`config.mk`:
```
export PLATFORM = asap7
export DESIGN_NAME = intc_sync
export DESIGN_NICKNAME = d
export VERILOG_FILES = /design/src/rtl/intc_sync.sv
export SDC_FILE = /design/constraint.sdc
export NUM_CORES = 1
export LEC_CHECK = 0
export BUFFER_PORTS_ARGS = -buffer_cell BUFx2_ASAP7_75t_R
export CAP_MARGIN = 25
export CORE_MARGIN = 2
export CORE_UTILIZATION = 50
export CORNER = BC
export CTS_BUF_LIST = BUFx8_ASAP7_75t_R BUFx16f_ASAP7_75t_R
export CTS_CLUSTER_SIZE = 14
export DETAILED_ROUTE_END_ITERATION = 7
export PLACE_DENSITY = 0.71
export SLEW_MARGIN = 20
export SYNTH_ARGS = -nofsm -noshare
export SYNTH_HDL_FRONTEND = slang
export SYNTH_SLANG_ARGS = --single-unit
```
`constraint.sdc`:
```
# times in ps, capacitances in fF
create_clock -name ph1 -period 215 [get_ports ph1]
set_clock_uncertainty 20 [all_clocks]
set_input_delay 32.25 -clock ph1 [delete_from_list [all_inputs] [get_ports ph1]]
set_output_delay 32.25 -clock ph1 [all_outputs]
set_load 1 [all_outputs]
```
`src/rtl/intc_sync.sv`:
```
// rtl/intc_sync.sv - eight-line interrupt controller with input synchronisers, edge/level pending and a request/ack/eoi FSM
module intc_sync #(
    parameter int NIRQ        = 8,
    parameter int SYNC_STAGES = 2
) (
    input  logic            ph1,
    input  logic            reset_b,
    input  logic [NIRQ-1:0] irq_in,
    input  logic            cfg_we,
    input  logic [1:0]      cfg_addr,
    input  logic [7:0]      cfg_wdata,
    output logic [7:0]      cfg_rdata,
    output logic [NIRQ-1:0] interrupts,
    output logic            irq_req,
    output logic [2:0]      irq_id,
    input  logic            irq_ack,
    input  logic            irq_eoi
);

    localparam logic [1:0] ADDR_MASK    = 2'd0;
    localparam logic [1:0] ADDR_PENDING = 2'd1;
    localparam logic [1:0] ADDR_MODE    = 2'd2;
    localparam logic [1:0] ADDR_STATUS  = 2'd3;

    typedef enum logic [1:0] {
        ST_IDLE    = 2'b00,
        ST_REQ     = 2'b01,
        ST_SERVICE = 2'b10
    } state_t;

    state_t          state;

    // Synchroniser chain; only the last stage is ever looked at.
    logic [NIRQ-1:0] sync_q [SYNC_STAGES];
    logic [NIRQ-1:0] sync_line;
    logic [NIRQ-1:0] sync_prev;
    logic [NIRQ-1:0] rise;

    // Configuration registers.
    logic [NIRQ-1:0] mask;
    logic [NIRQ-1:0] pending;
    logic [NIRQ-1:0] mode;

    // Next-state helpers.
    logic [NIRQ-1:0] mask_nxt;
    logic [NIRQ-1:0] pending_nxt;
    logic [NIRQ-1:0] w1c;
    logic [NIRQ-1:0] ack_clr;
    logic [NIRQ-1:0] active;
    logic            ack_fire;
    logic [2:0]      prio_id;
    logic            req_still_active;

    assign sync_line = sync_q[SYNC_STAGES-1];
    assign rise      = sync_line & ~sync_prev;
    assign active    = pending & mask;
    assign ack_fire  = (state == ST_REQ) && irq_ack;

    // Shift raw lines through the synchroniser and keep the previous synchronised value for edge detection.
    always_ff @(posedge ph1 or negedge reset_b) begin
        if (!reset_b) begin
            for (int i = 0; i < SYNC_STAGES; i++) begin
                sync_q[i] <= '0;
            end
            sync_prev <= '0;
        end else begin
            sync_q[0] <= irq_in;
            for (int i = 1; i < SYNC_STAGES; i++) begin
                sync_q[i] <= sync_q[i-1];
            end
            sync_prev <= sync_line;
        end
    end

    // Decode the write strobes and the acknowledge clear for this cycle.
    always_comb begin
        w1c      = '0;
        mask_nxt = mask;
        ack_clr  = '0;
        if (cfg_we && (cfg_addr == ADDR_PENDING)) begin
            w1c = cfg_wdata;
        end
        if (cfg_we && (cfg_addr == ADDR_MASK)) begin
            mask_nxt = cfg_wdata;
        end
        if (ack_fire) begin
            ack_clr[irq_id] = 1'b1;
        end
    end

    // Edge bits latch and clear (a fresh edge beats any clear); level bits just track the synchronised line.
    always_comb begin
        pending_nxt = '0;
        for (int i = 0; i < NIRQ; i++) begin
            if (mode[i]) begin
                pending_nxt[i] = rise[i] | (pending[i] & ~w1c[i] & ~ack_clr[i]);
            end else begin
                pending_nxt[i] = sync_line[i];
            end
        end
    end

    // Fixed priority: scan from the top so the lowest active index wins.
    always_comb begin
        prio_id = '0;
        for (int i = NIRQ - 1; i >= 0; i--) begin
            if (active[i]) begin
                prio_id = 3'(i);
            end
        end
    end

    // A request is withdrawn the moment its pending bit is about to drop; a mask change is seen a cycle later.
    assign req_still_active = pending_nxt[irq_id] & mask[irq_id];

    // Register file and the registered interrupts vector, which reflects this edge's updates.
    always_ff @(posedge ph1 or negedge reset_b) begin
        if (!reset_b) begin
            mask       <= '0;
            pending    <= '0;
            mode       <= '0;
            interrupts <= '0;
        end else begin
            mask       <= mask_nxt;
            pending    <= pending_nxt;
            interrupts <= pending_nxt & mask_nxt;
            if (cfg_we && (cfg_addr == ADDR_MODE)) begin
                mode <= cfg_wdata;
            end
        end
    end

    // Request/acknowledge/end-of-interrupt sequencing with registered irq_req and irq_id.
    always_ff @(posedge ph1 or negedge reset_b) begin
        if (!reset_b) begin
            state   <= ST_IDLE;
            irq_req <= 1'b0;
            irq_id  <= '0;
        end else begin
            case (state)
                ST_IDLE: begin
                    if (|active) begin
                        state   <= ST_REQ;
                        irq_req <= 1'b1;
                        irq_id  <= prio_id;
                    end
                end
                ST_REQ: begin
                    // Ack takes precedence over eoi and over a simultaneous drop.
                    if (irq_ack) begin
                        state   <= ST_SERVICE;
                        irq_req <= 1'b0;
                    end else if (!req_still_active) begin
                        state   <= ST_IDLE;
                        irq_req <= 1'b0;
                    end
                end
                ST_SERVICE: begin
                    irq_req <= 1'b0;
                    if (irq_eoi) begin
                        state <= ST_IDLE;
                    end
                end
                default: begin
                    state   <= ST_IDLE;
                    irq_req <= 1'b0;
                end
            endcase
        end
    end

    // Combinational register readback.
    always_comb begin
        cfg_rdata = '0;
        case (cfg_addr)
            ADDR_MASK:    cfg_rdata = mask;
            ADDR_PENDING: cfg_rdata = pending;
            ADDR_MODE:    cfg_rdata = mode;
            ADDR_STATUS:  cfg_rdata = {state, 3'b000, irq_id};
            default:      cfg_rdata = '0;
        endcase
    end

endmodule

```
== Word level (Yosys, flattened, before mapping) ==
Index checks and enable logic that the tools add are counted.
Cells by class
  $lt $le $gt $ge: 2
  equality and inequality tests: 8
  muxes and demuxes: 35
  bitwise operators: 45
  reduce and logical (&&, ||, !) cells: 11
Operator list (count)
  8-bit one-hot mux with 4 select lines: 1
  8-bit bitwise AND: 3
  3-bit 2-to-1 mux: 8
  8-bit 2-to-1 mux: 3
  1-bit bitwise AND: 17
  1-bit inverter: 16
  1-bit 2-to-1 mux: 14
  2-bit 2-to-1 mux: 4
  8-bit inverter: 1
  1-bit bitwise OR: 8
  8-bit OR reduction: 1
  1-bit binary-select mux with 3-bit select: 2
  2-bit == test, second input constant: 3
  2-bit one-hot mux with 3 select lines: 1
  1-bit logical AND: 5
  2-bit by 1-bit == test with 1-bit output, second input constant: 2
  2-bit zero test: 2
  3-bit by 4-bit < comparator with 1-bit output, second input constant: 1
  2-bit != test, second input constant: 2
  2-bit AND reduction: 2
  1-bit demux with 3-bit select: 1
  3-bit by 1-bit >= comparator with 1-bit output, second input constant: 1
  3-bit != test, second input constant: 1
  3-bit AND reduction: 1
  1-bit one-hot mux with 2 select lines: 1
Storage, ports and cells
  flip-flop bits (word level): 62
  bits of input ports: 23
  output and inout bits: 20
  logic and storage cells: 111

== Longest topological paths before layout ==
Gate-level depths: netlist (run 1).
  depth in word-level cells: 15
  mapped depth: 9

== Worst setup path after synthesis (run 1) ==
OpenSTA, ideal clock, no wires.
  path type: register to register
  from: register state[1]
  to: register irq_req
  library setup time: 5.2 ps
  data arrival time: 205.9 ps
  path slack: -16.1 ps
  cell stages (with the launch flop): 8
  buffers on the path: 0
  clock period less this slack: 231.1 ps
  cell sequence: DFFASRHQNx1 -> INVx1 -> OR3x4 -> AND4x1 -> OR4x2 -> AO221x2 -> OA31x2 -> AO21x2
On the way
  cells in the longest elaborated chain, start to end: 12
  elaborated cells on any way between the ends: 43
Ends and longest elaborated chain
  start, declared: RTL line 31  | state_t state;
  start signal, assigned: RTL line 136  | state <= ST_IDLE;
  start signal, assigned: RTL line 143  | state <= ST_REQ;
  start signal, assigned: RTL line 151  | state <= ST_SERVICE;
  2-bit by 1-bit == test with 1-bit output: RTL line 57, 140
  1-bit logical AND: RTL line 57  | assign ack_fire = (state == ST_REQ) && irq_ack;
  8-bit 2-to-1 mux: RTL line 86  | if (ack_fire) begin
  1-bit inverter: RTL line 96  | pending_nxt[i] = rise[i] | (pending[i] & ~w1c[i] & ~ack_clr[i]);
  1-bit bitwise AND: RTL line 96
  1-bit bitwise OR: RTL line 96
  1-bit 2-to-1 mux: RTL line 95  | if (mode[i]) begin
  1-bit binary-select mux with 3-bit select: RTL line 114  | assign req_still_active = pending_nxt[irq_id] & mask[irq_id];
  1-bit 2-to-1 mux (not written as such): RTL line 114
  1-bit bitwise AND: RTL line 114
  3-bit != test (no source line)
  2-bit AND reduction (no source line)
  end signal, assigned: RTL line 137  | irq_req <= 1'b0;
  end signal, assigned: RTL line 144  | irq_req <= 1'b1;
  end signal, assigned: RTL line 152  | irq_req <= 1'b0;
  end, declared: RTL line 14  | output logic irq_req,
Parallel ways exist; a longest one is shown, timed or not. The select of a mux whose other input is x is not followed.
A chain may end at the register's enable or synchronous reset.

== Worst setup path in the final report (run 1) ==
  from: register irq_id[1]
  to: register irq_req
On the way
  cells in the longest elaborated chain, start to end: 14
  elaborated cells on any way between the ends: 45
Ends and longest elaborated chain
  start, declared: RTL line 15  | output logic [2:0] irq_id,
  start signal, assigned: RTL line 145  | irq_id <= prio_id;
  3-bit by 4-bit < comparator with 1-bit output (not written as such) / 3-bit by 1-bit >= comparator with 1-bit output (equally long branches): RTL line 87  | ack_clr[irq_id] = 1'b1;
  1-bit logical AND (not written as such): RTL line 87
  1-bit 2-to-1 mux (not written as such): RTL line 87
  1-bit demux with 3-bit select: RTL line 87
  8-bit 2-to-1 mux: RTL line 86
  1-bit inverter: RTL line 96
  1-bit bitwise AND: RTL line 96
  1-bit bitwise OR: RTL line 96
  1-bit 2-to-1 mux: RTL line 95
  1-bit binary-select mux with 3-bit select: RTL line 114
  1-bit 2-to-1 mux (not written as such): RTL line 114
  1-bit bitwise AND *: RTL line 114
  3-bit != test (no source line) *
  2-bit AND reduction (no source line) *
Mark *: on every way between the ends. The rest lies on a longest branch, timed or not. The select of a mux whose other input is x is not followed.

==> results.toml, run 1 <==
[timing]
holdWs_ps = 1.015
slew_viol_final = 0
finalSetupViolCount = 4
fin_crit_sh_pct = 103.8
tightest_slew_ps = 55.75
period_needed_ps = 223.3
worst_slack_ps = -8.259
fmax_mhz = 4479
rsz0062_at_grt = "true"
slew_headroom_pct = 82.58
hold_viol = 0

[worst_setup_path]
worstPathRequired_ps = 231
endpoint_kind = "flip-flop"
critPathKind = "flip-flop to flip-flop"
crit_path_start_kind = "flip-flop"
cp_max_fo = 3
crit_arrival_ps = 239

[outcome]
outcome = "complete, but fails checks"
violations = "negative setup slack"

[pwr]
peakVddDrop_uv = 9000
p_leak_nw = 31.24
pwr_density_cell_nw_per_um2 = 27170

[floorplan]
ios = 43
coreArea_um2 = 86.75
die_area_um2 = 182.3
die_h_um = 13.50
num_rows = 34
die_x_um = 13.50
start_util_pct = 52.05

[global_routing]
grt_busiest_layer = "M2"
grt_overflow = 0
grt_pass1_vias = 3369
m4_usage_pct = 2.425
grt_pass1_wl_um = 1658
grt_usage_pct = 7.142
grt_max_degree = 28
grt_util_m3_pct = 14.71
global_route.usage.m2_pct = 15.09

[hold_path]
hold_class = "input port to flip-flop"

[logic_synthesis]
yosysSeqAreaShare_pct = 52.05
synth_cell_types = 36
syn_area_um2 = 45.15
async_flop_share_pct = 100.0
ys.flop_type = "DFFASRHQNx1"
synth_top_area_share_pct = 52.05
yosys_warnings = 1
synth_most_common_cell = "DFFASRHQNx1"
synth_common_cells = "DFFASRHQNx1, INVx1, NAND2x1"
ys_ff_latch = 62
syn_area_per_cell_um2 = 0.1495
synthTopCellsByArea = "DFFASRHQNx1, NAND2x1, AO21x1, INVx1, NOR2x1"
synth_area_leader_cell = "DFFASRHQNx1"
synthCells = 302

[cells_and_area]
syn_to_final_growth_pct = 39.43
utilization_pct = 72.57
drive_above_1_share_pct = 45.21
antenna_cells = 0
multiInputGateArea_um2 = 18.20
finalNetCount = 529
register_area_um2 = 23.50
nFillCells = 480

[drt]
drt_pre_antenna_iters = 3
ant_nets = 0
routed_wl_um = 1049
drt_iter0_markers = 117
wire_per_inst_um = 1.812
drc = 0
vias = 3569
viasPerCell = 6.164

[place]
gp_congestion = 0.6197
place_hpwl_um = 769.4
placement.io_buffers = 42

[cts]
clock_sinks = 62
cts-root-buf = "BUFx8"
cts_max_path_buffers = 2
cts_tree = "built"
clk_pin_slew_ps = 13
insertion_delay_ps = 41
htreeDepth = 3
cts_made_buffers = 9

[run]
cap_viol_max_count = 0
==> cells by family after synthesis <==
logic type             after synthesis  synth area share (%)
AND/OR/NAND/NOR                     99                 20.12
AO/OA/AOI/OAI                       78                 19.76
flip-flops                          62                 52.05
buffers and inverters               62                 7.975
other                                1               0.09687
==> registers in the layout, indices dropped and copies added (netlist names), 2 cells and up <==
name,count
interrupts,8
mask,8
mode,8
pending,8
sync_line,8
sync_prev,8
sync_q,8
irq_id,3
state,2
==> metrics by stage <==
step | std cells | total power, mW | setup slack, ps | area [µm²] | TNS [ps]
floorplan | 363 | 0.9962 | -15.27 | 47.82 | -29.43
global placement | 506 | 1.206 | -5.869 | 55.96 | -10.89
detailed placement | 506 | 1.212 | -8.007 | 55.96 | -14.60
CTS | 575 | 1.696 | -4.629 | 62.58 | -14.32
global route | 579 | 1.760 | -11.69 | 62.96 | -42.26
finish | 579 | 1.711 | -8.259 | 62.96 | -21.30
==> routing by layer <==
layer / vias to the layer above / wire length (µm)
M7: - / 0
M6: 0 / 0
M5: 0 / 48
M4: 37 / 120
M3: 248 / 521
M2: 1933 / 358
M1: 1351 / -
==> what timing repair did <==
| item | 4_1_cts | 5_1_grt |
|---|---|---|
| setup buffers | 10 | 6 |
| hold buffers | 43 | 0 |
| endpoints found under the setup margin | 7 | 10 |
| resized for setup | 10 | 2 |
| endpoints found under the hold margin | 41 | 0 |
| pin swaps | 4 | 1 |
==> worst paths after layout <==
| check | slack [ps] | end | from | depth (start not counted) |
|---|---|---|---|---|
| worst max register to register | -8 | irq_req | irq_id[1] | 8 |
| worst min-delay path | 1 | mask[6] | cfg_wdata[6] | 3 |
| worst min register to register | 11 | sync_line[1] | sync_q[9] | 1 |
| worst max-delay path | -8 | irq_req | irq_id[1] | 8 |
| max in group asynchronous | 141 | sync_line[4] | reset_b | 4 |
| min in group asynchronous | 10 | irq_id[2] | reset_b | 4 |
==> cells in the final DEF, fill, tap and decap left out, types with 2 or more instances in the layout <==
master and n:
TIEHIx1 62, AOI21x1 2, OAI21x1 6, INVx3 3, AND3x1 9, INVx2 4, NOR2x1 20, INVx1 41
BUFx6f 7, OR5x1 2, AO21x1 25, NAND2x1 26, AO32x1 6, OA22x2 4, BUFx2 81, BUFx3 60
AND2x4 2, OA211x2 6, AND4x1 3, OR3x1 3, AND2x2 14, AO221x1 2, INVx5 3, OR2x2 8
OA31x2 2, NAND2x2 2, OA21x2 13, DFFASRHQNx1 62, AND4x2 2, BUFx8 10, AO221x2 3, OAI22x1 5
OR4x1 4
==> final cells by class <==
class                   instances  share of cell area (%)
clock buffers                  10                   2.779
well taps                      68                   3.150
multi-input cells             177                   28.90
clock inverters                 6                  0.8569
tie cells                      62                   4.308
flip-flops and latches         62                   37.33
inverters                      46                   3.335
repair buffers                148                   19.34
==> worst max-delay path, cell delays in order, from the launching register on <==
cell and delay, ps:
DFFASRHQNx1 46, BUFx3 20, NAND2x2 7, OR5x1 33, AO32x1 25, AND3x1 16, AO21x1 17, OA31x2 18
AO21x2 18
==> report_power, final <==
part	leakage [nW]	internal [mW]	switching, mW
Clock	1.93	0.228	0.187
Sequential	7.34	0.463	0.0613
Combinational	22.0	0.424	0.348
Total	31.2	1.11	0.596
(Power assumes the default switching activity.)
==> inputs of run 2 (changes only) <==
- CELL_PAD_IN_SITES_DETAIL_PLACEMENT: default -> 0
- CELL_PAD_IN_SITES_GLOBAL_PLACEMENT: default -> 1
- CORE_MARGIN: 2 -> 1
- CORE_UTILIZATION: 50 -> 43
- PLACE_DENSITY: 0.71 -> 0.74
==> run 2 against run 1 <==
The run still ends with negative setup slack unresolved; wire length is 5.4% lower; final area increased by 1.7%; hold slack gained 0.33 ps; critical endpoint unchanged; clock power increased by 11%; largest cell class unchanged; largest power group unchanged; register-to-register slack about the same; combinational power up 3.8%; die area fell by 18%; sequential share of layout area down 0.62 points; clock-buffer cell count grew 4.
==> results.toml, run 2 (synthesis results as in run 1) <==
[outcome]
violations = "negative setup slack"
outcome = "complete, but fails checks"

[pwr]
clock_power_share_pct = 25.7
swShare_pct = 32.15
power.net_switching_uw = 575.2
peakVddDrop_uv = 11050
intPower_mw = 1.214
pwr_density_cell_nw_per_um2 = 27940
p_leak_nw = 32.00
seq_power_share_pct = 29.6
finalPower_mw = 1.789
p_comb_share_pct = 44.7

[timing]
slew_headroom_pct = 84.73
rsz0062_at_grt = "true"
worst_slack_ps = -9.147
fmax_mhz = 4461
finalSetupViolCount = 6
period_needed_ps = 224.1
slew_viol_final = 0
fin_crit_sh_pct = 104.3
tightest_slew_ps = 48.88
finalSetupTns_ps = -26.15
hold_viol = 0

[floorplan]
die_area_um2 = 150.0
die_h_um = 12.25
start_util_pct = 44.29
coreArea_um2 = 102.0
ios = 43
die_x_um = 12.25
num_rows = 37

[drt]
wire_per_inst_um = 1.676
drt_pre_antenna_iters = 4
viasPerCell = 5.941
vias = 3517
drt_iter0_markers = 81
ant_nets = 0
routed_wl_um = 992
drc = 0

[cts]
htreeDepth = 3
cts-root-buf = "BUFx8"
clock_sinks = 62
clk_pin_slew_ps = 11
cts_made_buffers = 9
cts_tree = "built"
cts_max_path_buffers = 2
insertion_delay_ps = 40

[place]
place_hpwl_um = 732.1
gp_congestion = 0.5853
placement.io_buffers = 42

[global_routing]
grt_pass1_wl_um = 1572
grt_overflow = 0
grt_usage_pct = 8.362
grt_max_degree = 28
grt_pass1_vias = 3271

[cells_and_area]
drive_above_1_share_pct = 45.95
syn_to_final_growth_pct = 41.78
finalNetCount = 536
antenna_cells = 0
nFillCells = 574
layout_commonest_cell = "BUFx2"
layout_common_cells = "BUFx2, BUFx3, DFFASRHQNx1, TIEHIx1, INVx1"

[hold_path]
hold_class = "input port to flip-flop"

[worst_setup_path]
critPathSlowestCell = "DFFASRHQNx1"
endpoint_kind = "flip-flop"
critPathKind = "flip-flop to flip-flop"
cpPeakStageDelay_ps = 49
path_cells = "BUFx6f > NAND2x2 > OR5x1 > AO32x1 > AO22x2 > AO21x1 > OA31x2 > AO21x2"
cp_max_fo = 4
crit_path_start_kind = "flip-flop"
worstPathRequired_ps = 231
crit_arrival_ps = 240

[run]
cap_viol_max_count = 0
run 2: power by group through the flow:
stage	combinational, mW	sequential, mW	clock (mW)
6_report	0.801	0.529	0.459
5_1_grt	0.830	0.534	0.480
4_1_cts	0.732	0.531	0.465
3_5_place_dp	0.671	0.537	0
3_3_place_gp	0.672	0.537	0
2_1_floorplan	0.457	0.539	0
run 2: worst max-delay path: cells and delay by family, from the launching register on:
family	cells	cell delay [ps]
buffers and inverters	1	18
AND/OR/NAND/NOR	2	37
flip-flops	1	49
AO/OA/AOI/OAI	5	96
run 2: timing repair:
action                                  CTS  global route
endpoints found under the setup margin    6            10
hold buffers                             41             2
pin swaps                                 8             6
cloned                                    0             0
gates resized for setup                   6             7
hold endpoints to repair                 40             2
setup buffers                             9            13
run 2: path summary, 6_finish.rpt:
kind	start	to	slack, ps	cells past startpoint
max	irq_id[1]	irq_req	-9	8
min	cfg_wdata[5]	mode[5]	1	3
max reg2reg	irq_id[1]	irq_req	-9	8
min reg2reg	sync_q[12]	sync_line[4]	11	1
max in group asynchronous	reset_b	irq_id[2]	145	4
min in group asynchronous	reset_b	mode[4]	9	4
run 2: cell type report:
class | instances | area [µm²] | share of cell area [%]
repair buffers | 155 | 12.87 | 20.11
inverters | 46 | 2.114 | 3.302
clock inverters | 2 | 0.1458 | 0.2277
multi-input cells | 177 | 18.06 | 28.22
clock buffers | 14 | 2.449 | 3.826
well taps | 74 | 2.158 | 3.371
flip-flops and latches | 62 | 23.50 | 36.71
tie cells | 62 | 2.712 | 4.236
run 2: per-layer routing:
layer | up-vias | wire length, µm | track usage, %
M1 | 1365 | - | -
M2 | 1938 | 387 | 18.35
M3 | 180 | 494 | 16.99
M4 | 34 | 78 | 2.646
M5 | 0 | 32 | 3.013
M6 | 0 | 0 | 0
M7 | - | 0 | 0
run 2: per-stage QoR:
step	util (%)	worst slack, ps	area (µm²)	cells	hold slack (ps)
final	62.79	-9.147	64.02	592	1.342
after global routing	62.79	-11.86	64.02	592	0.6531
after CTS	61.29	-6.237	62.49	577	0.1376
after detailed placement	54.91	-7.736	55.99	511	11.26
after global placement	54.91	-5.682	55.99	511	11.03
after floorplan	-	-15.27	47.82	363	-4.654
==> inputs of run 3 (changes only) <==
- ABC_AREA: default -> 0
- PLACE_DENSITY: 0.74 -> 0.9
==> run 3 against run 2 <==
The run still ends with negative setup slack unresolved; die area did not move; sequential share of layout area rose by 1.0 points; register-to-register slack barely moved; global-route usage fell by 0.29 points; hold slack got worse by 0.65 ps; combinational power fell by 6.9%; maximum frequency fell by 0.62%; final area fell by 2.7%; critical path type unchanged; largest cell class unchanged.
==> results.toml, run 3 (synthesis results as in run 1) <==
[cts]
cts-root-buf = "BUFx8"
insertion_delay_ps = 41
cts_tree = "built"
cts_max_path_buffers = 2
clock_sinks = 62
cts_made_buffers = 9
clk_pin_slew_ps = 10
htreeDepth = 3

[worst_setup_path]
r2r_cells = 7
critPathKind = "flip-flop to flip-flop"
cp_max_fo = 5
crit_path_start_kind = "flip-flop"
crit_arrival_ps = 232
worstPathRequired_ps = 221
endpoint_kind = "flip-flop"
regToRegSetupSlack_ps = -11
r2r_end = "irq_req"
r2r-start = "irq_id[1]"

[floorplan]
die_x_um = 12.25
start_util_pct = 44.29
coreArea_um2 = 102.0
num_rows = 37
die_h_um = 12.25
ios = 43
die_area_um2 = 150.0

[drt]
m3_length_um = 492
ant_nets = 0
wl_m2_um = 333
vias = 3431
drc = 0
routed_wl_um = 951
route.m4.wl_um = 92
drt_pre_antenna_iters = 4
drt_iter0_markers = 37
viasPerCell = 5.946
wire_per_inst_um = 1.648

[timing]
tightest_slew_ps = 147.7
holdWs_ps = 0.6947
fmax_mhz = 4434
slew_viol_final = 0
rsz0062_at_grt = "true"
hold_viol = 0
period_needed_ps = 225.6
finalSetupViolCount = 4
slew_headroom_pct = 53.86
worst_slack_ps = -10.55
fin_crit_sh_pct = 104.9

[cells_and_area]
finalNetCount = 523
drive_above_1_share_pct = 43.34
layout_commonest_cell = "BUFx2"
syn_to_final_growth_pct = 37.94
multiInputGateArea_um2 = 18.12
antenna_cells = 0
register_area_um2 = 23.50
layout_common_cells = "BUFx2, DFFASRHQNx1, TIEHIx1, BUFx3, INVx1"
nFillCells = 546
instances_no_fill = 577

[place]
place_hpwl_um = 710.1
dp_slack_ps = -10.17
gp_congestion = 0.6129
placement.io_buffers = 42
placed_cells = 510

[outcome]
violations = "negative setup slack"
outcome = "complete, but fails checks"

[pwr]
p_leak_nw = 30.69
clock_power_share_pct = 22.2
power.net_switching_uw = 549.6
p_comb_share_pct = 45.4
intPower_mw = 1.094
swShare_pct = 33.43
peakVddDrop_uv = 10440
pwr_density_cell_nw_per_um2 = 26400
seq_power_share_pct = 32.5

[hold_path]
worstHoldPathCells = 3
hp-start = "cfg_wdata[6]"
hold_class = "input port to flip-flop"
holdPathEnd = "mode[6]"

[run]
cap_viol_max_count = 0

[global_routing]
grt_pass1_wl_um = 1537
grt_pass1_vias = 3391
grt_max_degree = 63
grt_usage_pct = 8.075
grt_overflow = 0
## run 3: what timing repair did
action	4_1_cts	5_1_grt
setup endpoints to repair	7	9
hold buffers	37	5
setup buffers	9	3
pin swaps	5	0
endpoints found under the hold margin	87	17
resized for setup	8	3
## run 3: cell type report
class,count,area share [%]
Inverter,46,3.371
Clock buffer,10,2.809
Tie cell,62,4.354
Timing Repair Buffer,142,18.84
Sequential cell,62,37.73
Multi-Input combinational cell,177,29.10
Clock inverter,4,0.3277
Tap cell,74,3.464
## run 3: worst max-delay path by stage
stage	startpoint	to	slack, ps	depth (start not counted)
2_1_floorplan	state[1]	irq_req	-15	7
3_3_place_gp	irq_id[1]	irq_req	-7	7
3_5_place_dp	irq_id[1]	irq_req	-10	7
4_1_cts	irq_id[2]	cfg_rdata[2]	-9	7
5_1_grt	irq_id[2]	cfg_rdata[2]	-14	7
6_report	irq_id[1]	irq_req	-11	7
## run 3: through the flow
stage	area, µm²	setup TNS (ps)	power, mW	util, %
after detailed placement	56.02	-19.48	1.204	54.94
after global routing	62.29	-59.24	1.694	61.09
final	62.29	-38.94	1.644	61.09
after global placement	56.02	-12.72	1.199	54.94
after floorplan	47.82	-29.43	0.9962	-
after CTS	61.62	-32.11	1.634	60.43
## run 3: power groups by stage
stage	Sequential (mW)	Clock, mW	Combinational (mW)
floorplan	0.539	0	0.457
global placement	0.540	0	0.659
detailed placement	0.541	0	0.663
CTS	0.534	0.370	0.731
global route	0.538	0.384	0.772
finish	0.533	0.365	0.746
## run 3: worst max-delay path, stage by stage (launching register included)
cell and delay (ps):
DFFASRHQNx1 58, BUFx3 25, AND2x4 16, AO221x1 22, NAND2x1 11, AO221x2 26
OA31x2 20, AO21x2 15
## run 3: per-layer routing
layer	part of all wire, %	track usage (%)	up-vias
M5	3.4	3.068	0
M6	0	0	0
M1	-	-	1337
M2	35	16.72	1842
M3	52	17.13	218
M7	0	0	-
M4	9.7	2.513	34
